<file path="src/rtl/relu_backward_ctrl.sv">
`default_nettype none
// ============================================================================
// Module   : relu_backward_ctrl
// Purpose  : Sequences one ReLU-backward layer pass: issues source reads,
//            tracks them through the read+datapath pipeline, emits writes,
//            checks returned layer tags.
// Revision : 1.0
// ============================================================================
module relu_backward_ctrl #(
  parameter int ADDR_W = 16,
  parameter int RD_LAT = 1,
  parameter int DP_LAT = 1
) (
  input  logic              clk,
  input  logic              reset,
  input  logic              start,
  input  logic [ADDR_W-1:0] num_vec,
  input  logic [7:0]        layer_id,
  input  logic              in_rdy,
  output logic              rd_en,
  output logic [ADDR_W-1:0] rd_addr,
  output logic [7:0]        dp_id,
  input  logic [7:0]        dp_id_out,
  output logic              wr_en,
  output logic [ADDR_W-1:0] wr_addr,
  output logic              busy,
  output logic              done,
  output logic              err
);

  localparam int                 c_DEPTH = RD_LAT + DP_LAT;
  localparam logic [c_DEPTH-1:0] c_TOP   = c_DEPTH'(1) << (c_DEPTH - 1);
  localparam logic [ADDR_W-1:0]  c_ONE   = ADDR_W'(1);

  typedef enum logic [1:0] {
    S_IDLE  = 2'd0,
    S_ISSUE = 2'd1,
    S_DRAIN = 2'd2,
    S_FIN   = 2'd3
  } state_t;

  state_t              r_state;
  logic [1:0]          r_rst_sync;
  logic                w_rst_n;
  logic                r_start;
  logic [ADDR_W-1:0]   r_req_num;
  logic [7:0]          r_req_id;
  logic [ADDR_W-1:0]   r_cnt;
  logic [ADDR_W-1:0]   r_num;
  logic [7:0]          r_lid;
  logic                r_busy;
  logic                r_done;
  logic                r_err;
  logic [c_DEPTH-1:0]  r_vld;
  logic [ADDR_W-1:0]   r_pa [c_DEPTH];
  logic                w_rd;
  logic                w_last;
  logic                w_mis;
  logic                w_drained;

  // Assertion is immediate; release is retimed so no flop leaves reset mid-cycle.
  always_ff @(posedge clk or negedge reset) begin
    if (!reset) begin
      r_rst_sync <= 2'b00;
    end else begin
      r_rst_sync <= {r_rst_sync[0], 1'b1};
    end
  end

  assign w_rst_n = r_rst_sync[1];

  // Requests are captured only while idle, so starts in any other state vanish.
  always_ff @(posedge clk or negedge w_rst_n) begin
    if (!w_rst_n) begin
      r_start   <= 1'b0;
      r_req_num <= '0;
      r_req_id  <= '0;
    end else begin
      r_start <= start && (r_state == S_IDLE);
      if (start && (r_state == S_IDLE)) begin
        r_req_num <= num_vec;
        r_req_id  <= layer_id;
      end
    end
  end

  assign w_rd      = (r_state == S_ISSUE) && in_rdy;
  assign w_last    = w_rd && (r_cnt == (r_num - c_ONE));
  assign w_mis     = r_vld[c_DEPTH-1] && (dp_id_out != r_lid);
  // Only the final stage may be occupied: it retires this cycle.
  assign w_drained = ((r_vld & ~c_TOP) == '0);

  always_ff @(posedge clk or negedge w_rst_n) begin
    if (!w_rst_n) begin
      r_state <= S_IDLE;
      r_cnt   <= '0;
      r_num   <= '0;
      r_lid   <= '0;
      r_busy  <= 1'b0;
      r_done  <= 1'b0;
      r_err   <= 1'b0;
    end else begin
      if (w_mis) begin
        r_err <= 1'b1;
      end
      case (r_state)
        S_IDLE: begin
          r_done <= 1'b0;
          if (r_start) begin
            r_num  <= r_req_num;
            r_lid  <= r_req_id;
            r_err  <= 1'b0;
            r_cnt  <= '0;
            r_busy <= 1'b1;
            if (r_req_num != '0) begin
              r_state <= S_ISSUE;
            end else begin
              r_state <= S_FIN;
              r_done  <= 1'b1;
            end
          end
        end
        S_ISSUE: begin
          if (w_rd) begin
            r_cnt <= r_cnt + c_ONE;
            if (w_last) begin
              r_state <= S_DRAIN;
            end
          end
        end
        S_DRAIN: begin
          if (w_drained) begin
            r_state <= S_FIN;
            r_done  <= 1'b1;
          end
        end
        S_FIN: begin
          r_state <= S_IDLE;
          r_done  <= 1'b0;
          r_busy  <= 1'b0;
          r_lid   <= '0;
          r_cnt   <= '0;
        end
        default: begin
          r_state <= S_IDLE;
        end
      endcase
    end
  end

  always_ff @(posedge clk or negedge w_rst_n) begin
    if (!w_rst_n) begin
      r_vld <= '0;
      for (int i = 0; i < c_DEPTH; i++) begin
        r_pa[i] <= '0;
      end
    end else begin
      r_vld[0] <= w_rd;
      r_pa[0]  <= r_cnt;
      for (int i = c_DEPTH - 1; i > 0; i--) begin
        r_vld[i] <= r_vld[i-1];
        r_pa[i]  <= r_pa[i-1];
      end
    end
  end

  assign rd_en   = w_rd;
  assign rd_addr = r_cnt;
  assign wr_en   = r_vld[c_DEPTH-1];
  assign wr_addr = r_pa[c_DEPTH-1];
  assign dp_id   = r_lid;
  assign busy    = r_busy;
  assign done    = r_done;
  assign err     = r_err | w_mis;

endmodule
`default_nettype wire

</file>
<file path="config.mk">
export PLATFORM = ihp-sg13g2
export DESIGN_NAME = relu_backward_ctrl
export DESIGN_NICKNAME = d
export VERILOG_FILES = /design/src/rtl/relu_backward_ctrl.sv
export SDC_FILE = /design/constraint.sdc
export NUM_CORES = 1
export LEC_CHECK = 0
export ABC_AREA = 1
export BUFFER_PORTS_ARGS = -buffer_cell sg13g2_buf_1
export CAP_MARGIN = 15
export CORE_UTILIZATION = 50
export DETAILED_ROUTE_END_ITERATION = 10
export GPL_ROUTABILITY_DRIVEN = 0
export PLACE_DENSITY = 0.77
export SYNTH_ARGS = -nofsm -noshare
export SYNTH_HDL_FRONTEND = slang
export SYNTH_SLANG_ARGS = --single-unit
</file>
<file path="constraint.sdc">
create_clock -name clk -period 2.4 [get_ports clk]
set_clock_uncertainty 0.15 [all_clocks]
set_input_delay 0.12 -clock clk [delete_from_list [all_inputs] [get_ports clk]]
set_output_delay 0.12 -clock clk [all_outputs]
set_load 0.01 [all_outputs]
</file>
==> results.yml, run 1 <==
detailed_routing:
  wl_per_cell_um: 21.70
  firstDrtPassIters: 4
  routed-via-count: 3303
  drt_wl_total_um: 12870
  drtIter0Drc: 163
  drcViolationCount: 0
  postRouteAntennaNets: 0
  vias_per_cell: 5.570
layout:
  antenna_cells: 0
  nFillCells: 809
  layout-drive-gt1-share: 0.04047
  postLayoutCellArea_um2: 9756
  area_delta_synth_final_pct: 18.72
  layout.nets: 625
min_path:
  hold_class: "reg2reg"
  worstHoldStart: "r_pa[16]"
  hold_path_depth: 0
power_and_ir_drop:
  cellInternalPower_w: 0.004078
  clockPowerShare: 0.171
  ir_drop_uv: 9087
  leakage_nw: 443.5
  pwr_density_cell_nw_per_um2: 537.9
  pwr-share-seq: 0.635
  swShare: 0.2229
  total_power_w: 0.005248
  power_frac_comb: 0.193
  switching_power_w: 0.001170
timing:
  layout_min_cycle_time_ns: 2.046
  post-route-period-util: 0.8524
  fmax_ghz: 0.4888
  rsz0062_at_grt: "false"
  finalHoldViolCount: 0
  slew_violations: 0
  slew_headroom: 0.8699
  timing.setup.tns_ns: 0
  worst_hold_slack_ns: 0.04366
  worstMarginPinSlew_ns: 0.3261
  drv_fanout: 1
  setup_violations: 0
floorplan:
  start_util: 0.5159
  taps: 0
  die_width_um: 163.2
  rows: 33
  die_area_um2: 26630
  io_pins: 81
  die_h_um: 163.2
  core-area_um2: 15930
clock_network:
  cts_sinks: 106
  cts.clk_slew.worst_paths_ns: 0.04
  numCtsBuffers: 17
  cts-resized-gates: 0
  cts_tree: "done"
  cts_max_path_buffers: 2
  clock_latency_ns: 0.34
  postCtsSetupRepairBufs: 0
  cts_max_level: 4
  cts_root_buffer: "buf_4"
logic_synthesis:
  synth-seq-cells: 106
  yosys.area.top_type_share: 0.6319
  yosysTopAreaCell: "dfrbpq_1"
  ys_types: 25
  yosysMostFrequentCell: "dfrbpq_1"
  synth_seq_area_share: 0.6319
  postSynthAreaPerCell_um2: 18.14
  synth_ff_type: "dfrbpq_1"
  synthCells: 453
  ys_warn_count: 1
  synthTopCellsByArea: "dfrbpq_1 (63%), nand2_1 (6.6%), mux2_1 (4.6%), inv_1 (4.2%), o21ai_1 (4.0%)"
  synth_common_cells: "dfrbpq_1 (106), nand2_1 (75), inv_1 (63)"
  syn_nets: 489
  netlist_area_um2: 8217
worst_setup_path:
  crit_end: "r_state[1]"
  reg2reg_depth: 15
  crit_path_start: "r_num[1]"
  crit_type: "reg2reg"
  r2r_slack_ns: 0.35
  required_ns: 2.47
  worstSetupStartpointType: "flip-flop"
  cp-end-kind: "flip-flop"
  reg2reg_to: "r_state[1]"
  crit_arrival_ns: 2.12
  timing.rr.start: "r_num[1]"
  cp_max_fo: 5
global_routing:
  grt_pass1_vias: 3304
  grt_pass1_wl_um: 20810
  track_usage: 0.06940
  overflow: 0
  antenna_found_initial: 0
  grt_max_degree: 17
place:
  portBuffers: 80
  placed_area_um2: 8858
  hpwl_um: 10140
status:
  violations: "fanout limit"
  status: "complete, but fails checks"
run:
  max_cap_violations: 0
## stage by stage
step / utilization / std cells / worst slack [ns]
floorplan: - / 453 / 0.1137
global placement: 0.5562 / 541 / 0.5252
detailed placement: 0.5562 / 541 / 0.3831
CTS: 0.6126 / 593 / 0.3724
global route: 0.6126 / 593 / 0.1241
finish: 0.6126 / 593 / 0.3542
## per-layer routing
layer   vias to the layer above  global-route usage  wire length, um
Metal2                     1410              0.1908             7252
Metal1                     1815                   -                -
Metal5                        -                   0               20
Metal3                       76             0.09754             5160
Metal4                        2                   0              434
## critical path: stages (launching register included)
cell and delay (ns):
dfrbpq_1 0.23, nor2_2 0.10, nand3_1 0.14, nor3_2 0.16
nand3_1 0.21, nor3_2 0.12, nand3_1 0.19, nor2_2 0.12
nand2_2 0.09, a21oi_2 0.07, nand2_1 0.06, nand2_1 0.04
nand3_1 0.08, nand2_1 0.06, nand3_1 0.07, nand2_1 0.04
## logic make-up after synthesis
logic type	Yosys count	synth area share
other cells	1	0.0008832
buf+inv	87	0.06293
compound gates	53	0.06204
xor+xnor	15	0.02650
mux	21	0.04637
flops	106	0.6319
simple gates	170	0.1694
## cell usage in the layout (no fill, tap or decap), types with 2 or more instances in the layout
master / Yosys / final
buf_1: 24 / 111
dfrbpq_1: 106 / 106
nand2_1: 75 / 75
inv_1: 63 / 69
nor2_1: 37 / 37
o21ai_1: 36 / 36
dlygate4sd3_1: 0 / 29
mux2_1: 21 / 21
nand3_1: 18 / 18
nor3_1: 16 / 16
buf_8: 0 / 16
xnor2_1: 13 / 13
a21oi_1: 11 / 11
nor4_1: 7 / 7
nand4_1: 6 / 6
a221oi_1: 3 / 3
nand2b_1: 2 / 2
nor2b_1: 2 / 2
a21o_1: 2 / 2
nor2_2: 2 / 2
nor3_2: 2 / 2
xor2_1: 2 / 2
## power by group through the flow
stage / Combinational [W] / Clock (W) / Sequential (W)
after detailed placement: 0.000983 / 0 / 0.00336
after global placement: 0.000950 / 0 / 0.00335
final: 0.00101 / 0.000900 / 0.00333
after CTS: 0.00103 / 0.000925 / 0.00334
after floorplan: 0.000700 / 0 / 0.00334
after global routing: 0.00115 / 0.000996 / 0.00338
## sequential cells by signal (all words and copies together) (netlist names), 2 cells and up
name        cells
r_num          16
r_pa           16
r_req_num      16
rd_addr        16
wr_addr        16
dp_id           8
r_req_id        8
r_rst_sync      2
r_state         2
r_vld           2
## final cells by class
cell class                 instances  area, um^2  share of cell area
tie                                1       7.258           0.0007439
clock inverter                     6       32.66            0.003348
timing repair buffer             141        1288              0.1320
sequential                       106        5193              0.5323
inverter                          63       342.9             0.03515
clock buffer                      17       391.9             0.04017
multi-input combinational        259        2500              0.2563
## repair_timing
action | CTS | global route
hold buffers | 29 | 0
setup endpoints to repair | 0 | 0
endpoints found under the hold margin | 30 | 0
## worst min-delay path by stage
stage,to,slack [ns]
4_1_cts,wr_addr[8],0.04
3_5_place_dp,wr_addr[7],0.03
5_1_grt,wr_addr[0],0.05
6_report,wr_addr[0],0.04
3_3_place_gp,wr_addr[2],0.03
2_1_floorplan,r_rst_sync[1],0.03
Note: power is estimated with default switching activity, not from simulation.
==> inputs of run 2 (changes only) <==
Settings changed: CORE_UTILIZATION 50 to 60, PLACE_DENSITY 0.77 to 0.87.
Clock period 2.4 ns to 2.66 ns, I/O delays scaled along.
==> run 2 against run 1 <==
Compared with the run above: the flow still finishes with violations (fanout limit); total power down 9.4%; hold slack worse by 0.0049 ns; routed wire length down 0.40%; non-clock buffer count down 5; sequential share of layout area up 0.31 points; setup slack better by 0.19 ns; first-iteration DRC count up 18%; flip-flop and latch count unchanged; core utilization up 12 points; largest power group unchanged.
==> results.yml, run 2 (same netlist as run 1, synthesis figures left out) <==
status:
  status: "complete, but fails checks"
  violations: "fanout limit"
layout:
  layout-drive-gt1-share: 0.03912
  layout.nets: 620
  fin_util: 0.7333
  layout_commonest_cell: "buf_1"
  area_delta_synth_final_pct: 18.04
  nFillCells: 542
  ff_latch_area_um2: 5193
  multi_input_area_um2: 2500
  antenna_cells: 0
  final_cell_mix: "buf_1 (109), dfrbpq_1 (106), nand2_1 (75)"
clock_network:
  postCtsSetupRepairBufs: 0
  cts.clk_slew.worst_paths_ns: 0.04
  clock_latency_ns: 0.34
  cts_root_buffer: "buf_4"
  cts_max_path_buffers: 2
  cts_max_level: 4
  cts_tree: "done"
  cts_sinks: 106
  numCtsBuffers: 17
timing:
  post-route-period-util: 0.7939
  finalHoldViolCount: 0
  timing.setup.tns_ns: 0
  fmax_ghz: 0.4735
  rsz0062_at_grt: "false"
  slew_headroom: 0.8524
  setup_violations: 0
  layout_min_cycle_time_ns: 2.112
  worstMarginPinSlew_ns: 0.3700
  slew_violations: 0
  drv_fanout: 1
floorplan:
  taps: 0
  start_util: 0.6213
  rows: 30
  core-area_um2: 13230
  die_h_um: 152.0
  die_width_um: 152.0
  die_area_um2: 23110
  io_pins: 81
worst_setup_path:
  cp_num_buf_inv: 0
  path_common_cell: "nand3_1"
  worstSetupStartpointType: "flip-flop"
  crit_type: "reg2reg"
  cp-end-kind: "flip-flop"
  cp_max_fo: 5
  crit_path_start: "r_num[1]"
  cp_slowest_cell: "dfrbpq_1"
  crit_family: "simple AND/OR/NAND/NOR gates"
  crit_chain: "nor2_2 > nand3_1 > nor3_2 > nand3_1 > nor3_2 > nand3_1 > nor2_2 > nand3_1 > nand2_1 > nand2_1 > nand2_1 > nand3_1 > nand2_1 > nand3_1 > nand2_1"
  crit_arrival_ns: 2.18
  slowest_delay_ns: 0.23
  timing.rr.start: "r_num[1]"
  required_ns: 2.72
detailed_routing:
  drt_wl_total_um: 12820
  drtIter0Drc: 193
  firstDrtPassIters: 4
  drcViolationCount: 0
  vias_per_cell: 5.604
  wl_metal3_um: 5068
  wl_per_cell_um: 21.80
  routed-via-count: 3295
  wl_metal2_um: 7277
  wl_metal4_um: 470
  postRouteAntennaNets: 0
global_routing:
  grt_pass1_vias: 3299
  track_usage: 0.07869
  grt_pass1_wl_um: 20870
  overflow: 0
  grt_max_degree: 17
  antenna_found_initial: 0
min_path:
  hold_class: "in2reg"
  worstHoldStart: "start"
place:
  portBuffers: 80
  hpwl_um: 9833
power_and_ir_drop:
  pwr_density_cell_nw_per_um2: 490.0
  leakage_nw: 288.4
  ir_drop_uv: 7490
run:
  max_cap_violations: 0
run 2: cell types whose count changed in the layout (fill, tap and decap cells not counted):
cell and delta:
buf_1 -2, dlygate4sd3_1 -2, buf_2 -1
run 2: timing repair:
item	in CTS	in global routing
resized for setup	0	0
endpoints found under the hold margin	27	0
hold buffers	27	0
run 2: final timing paths:
check | end | slack, ns | cells after the start
setup / recovery | r_state[1] | 0.55 | 15
hold / removal | r_start | 0.04 | 4
setup reg to reg | r_state[1] | 0.55 | 15
hold reg to reg | wr_addr[10] | 0.04 | 0
max in group asynchronous | wr_addr[2] | 1.39 | 3
min in group asynchronous | r_rst_sync[0] | 0.19 | 2
run 2: worst min-delay path: stages:
cell and delay (ns):
buf_1 0.05, nand2_1 0.07, buf_1 0.18, inv_1 0.05
run 2: per-stage QoR:
step           instance area (um^2)  total power, W  hold WS [ns]  worst slack, ns  cells
2_1_floorplan                  8217        0.003646       0.03358           0.3737    453
3_3_place_gp                   8834        0.003870       0.03371           0.7993    538
3_5_place_dp                   8834        0.003917       0.03422           0.6571    538
4_1_cts                        9700        0.004780       0.03243           0.5978    588
5_1_grt                        9700        0.004992       0.04734           0.3514    588
6_report                       9700        0.004753       0.03881           0.5481    588
run 2: report_power, final:
part,switching [W],internal (W)
logic,0.000510,0.000412
clock network,0.000360,0.000461
registers,0.000202,0.00281
run 2: layer usage:
metal / vias up / share of wire / track usage
Metal1: 1802 / - / -
Metal2: 1418 / 0.57 / 0.2164
Metal3: 75 / 0.40 / 0.1099
Metal4: 0 / 0.037 / 0.001964
Metal5: - / 0 / 0
run 2: cell type report:
class	instances	share of cell area
clock buffers	17	0.04040
flip-flops and latches	106	0.5354
repair buffers	136	0.1270
inverters	63	0.03535
tie cells	1	0.0007482
clock inverters	6	0.003367
multi-input cells	259	0.2578
==> inputs of run 3 (changes only) <==
Settings changed: ABC_AREA 1 to 0, CORE_UTILIZATION 60 to 56, PLACE_DENSITY 0.87 to 0.82.
Clock period 2.66 ns to 2.1 ns, I/O delays scaled along.
==> run 3 against run 2 <==
Compared with the run above: the flow still finishes with violations (fanout limit); via count decreased by 6.8%; critical path depth down 8; non-clock buffer count is 1 higher; clock-buffer cell count is 9 higher; register-to-register slack worse by 0.13 ns; routed wire length rose by 4.4%; total power is 31% higher; critical path type unchanged; largest power group unchanged.
==> results.yml, run 3 <==
worst_setup_path:
  cp_max_fo: 8
  worstSetupStartpointType: "flip-flop"
  cp-end-kind: "flip-flop"
  crit_type: "reg2reg"
  crit_arrival_ns: 1.75
  required_ns: 2.17
logic_synthesis:
  synth_seq_area_share: 0.6302
  yosys.area.top_type_share: 0.6302
  postSynthAreaPerCell_um2: 22.09
  synth-seq-cells: 106
  ys_types: 33
  synth-simple-area-share: 0.1224
  synth-compound-area-share: 0.04750
  synth_comb_area_leader: "simple AND/OR/NAND/NOR gates"
  synth_common_cells: "dfrbpq_1 (106), mux2_1 (46), xnor2_1 (23)"
  yosysTopAreaCell: "dfrbpq_1"
  synthCells: 373
  synth_ff_type: "dfrbpq_1"
  netlist_area_um2: 8241
  synthMuxAreaShare: 0.1037
  ys_warn_count: 1
  yosysMostFrequentCell: "dfrbpq_1"
  synthTopCellsByArea: "dfrbpq_1 (63%), mux2_1 (10%), xnor2_1 (4.1%), buf_1 (1.9%), nor2_1 (1.8%)"
  synth_xor_xnor_area_share: 0.05460
  syn_nets: 409
place:
  portBuffers: 80
  hpwl_um: 10190
  dp_slack_ns: 0.4291
status:
  violations: "fanout limit"
  status: "complete, but fails checks"
layout:
  antenna_cells: 0
  layout_commonest_cell: "buf_1"
  layout-drive-gt1-share: 0.05243
  final_cell_mix: "buf_1 (118), dfrbpq_1 (105), mux2_1 (46)"
  area_delta_synth_final_pct: 18.14
  layout.nets: 538
global_routing:
  overflow: 0
  track_usage: 0.07691
  antenna_found_initial: 0
  grt_pass1_wl_um: 21510
  grt_max_degree: 17
  grt_pass1_vias: 3195
clock_network:
  cts_max_level: 4
  cts.clk_slew.worst_paths_ns: 0.04
  cts_sinks: 106
  cts_tree: "done"
  postCtsSetupRepairBufs: 0
  cts-resized-gates: 0
  numCtsBuffers: 17
  clock_latency_ns: 0.34
  cts_root_buffer: "buf_4"
  cts_max_path_buffers: 2
min_path:
  hold_class: "in2reg"
timing:
  layout_min_cycle_time_ns: 1.682
  post-route-period-util: 0.8009
  finalHoldViolCount: 0
  worst_hold_slack_ns: 0.01178
  fmax_ghz: 0.5946
  setup_slack_ns: 0.4182
  slew_headroom: 0.8431
  rsz0062_at_grt: "false"
  worstMarginPinSlew_ns: 0.3934
  setup_violations: 0
  timing.setup.tns_ns: 0
  drv_fanout: 1
  slew_violations: 0
floorplan:
  die_h_um: 156.3
  die_area_um2: 24430
  rows: 31
  taps: 0
  core-area_um2: 14170
  start_util: 0.5814
  die_width_um: 156.3
  io_pins: 81
detailed_routing:
  postRouteAntennaNets: 0
  vias_per_cell: 5.965
  drcViolationCount: 0
  wl_per_cell_um: 25.98
  drtIter0Drc: 196
  firstDrtPassIters: 6
  routed-via-count: 3072
  drt_wl_total_um: 13380
power_and_ir_drop:
  leakage_nw: 348.2
  pwr_density_cell_nw_per_um2: 641.1
  ir_drop_uv: 4952
run:
  max_cap_violations: 0
run 3: cell count changes in the layout (fill, tap and decap cells not counted), sizes merged, moves of 10 or more:
| cell | delta |
|---|---|
| nand2 | -66 |
| inv | -44 |
| nor3 | -10 |
| nor2 | -19 |
| buf | +11 |
| a22oi | +12 |
| xnor2 | +10 |
| o21ai | -21 |
| mux2 | +26 |
run 3: timing repair:
item | CTS | global route
hold buffers | 26 | 0
hold endpoints to repair | 29 | 0
setup endpoints to repair | 0 | 0
run 3: routing by layer:
metal / routed length, um / global-route usage / up-vias
Metal1: - / - / 1642
Metal2: 7382 / 0.2039 / 1366
Metal3: 5712 / 0.1137 / 64
Metal4: 287 / 0 / 0
Metal5: 0 / 0 / -
run 3: final timing paths:
path	startpoint	endpoint	slack, ns	cells after the start
worst max register to register	r_state[1]	rd_addr[3]	0.42	7
worst min-delay path	dp_id_out[2]	r_err	0.01	5
worst max-delay path	r_state[1]	rd_addr[3]	0.42	7
worst min register to register	r_pa[30]	wr_addr[14]	0.04	0
max in group asynchronous	r_rst_sync[1]	r_pa[22]	0.93	3
min in group asynchronous	reset	r_rst_sync[0]	0.16	2
run 3: logic make-up after synthesis:
| family | Yosys count |
|---|---|
| DFF | 106 |
| and+or+nand+nor | 102 |
| muxes | 47 |
| buffers and inverters | 46 |
| AOI/OAI and AO/OA | 40 |
| xor gates and xnor gates | 31 |
| other | 1 |
run 3: layout make-up:
cell class | instances | area, um^2
flip-flops and latches | 106 | 5195
fillers | 595 | 4438
multi-input cells | 220 | 2705
repair buffers | 137 | 1234
clock buffers | 26 | 457.2
inverters | 19 | 105.2
clock inverters | 6 | 32.66
tie cells | 1 | 7.258
run 3: critical path, cell delays in order, from the launching register on:
cell and delay [ns]:
dfrbpq_1 0.19, buf_1 0.13, nor2b_1 0.15, nor2b_1 0.39, buf_2 0.21, or2_1 0.12, buf_1 0.16, nor2_1 0.07
run 3: metrics by stage:
step | total power, W | area [um^2] | utilization | std cells
2_1_floorplan | 0.004792 | 8243 | - | 373
3_3_place_gp | 0.005051 | 8822 | 0.6224 | 457
3_5_place_dp | 0.005137 | 8822 | 0.6224 | 457
4_1_cts | 0.006269 | 9736 | 0.6869 | 515
5_1_grt | 0.006534 | 9736 | 0.6869 | 515
6_report | 0.006241 | 9736 | 0.6869 | 515
run 3: where the power goes:
group          total (W)  internal, W  switching [W]
combinational    0.00123     0.000658       0.000573
clock            0.00111     0.000632       0.000478
sequential       0.00390      0.00356       0.000340
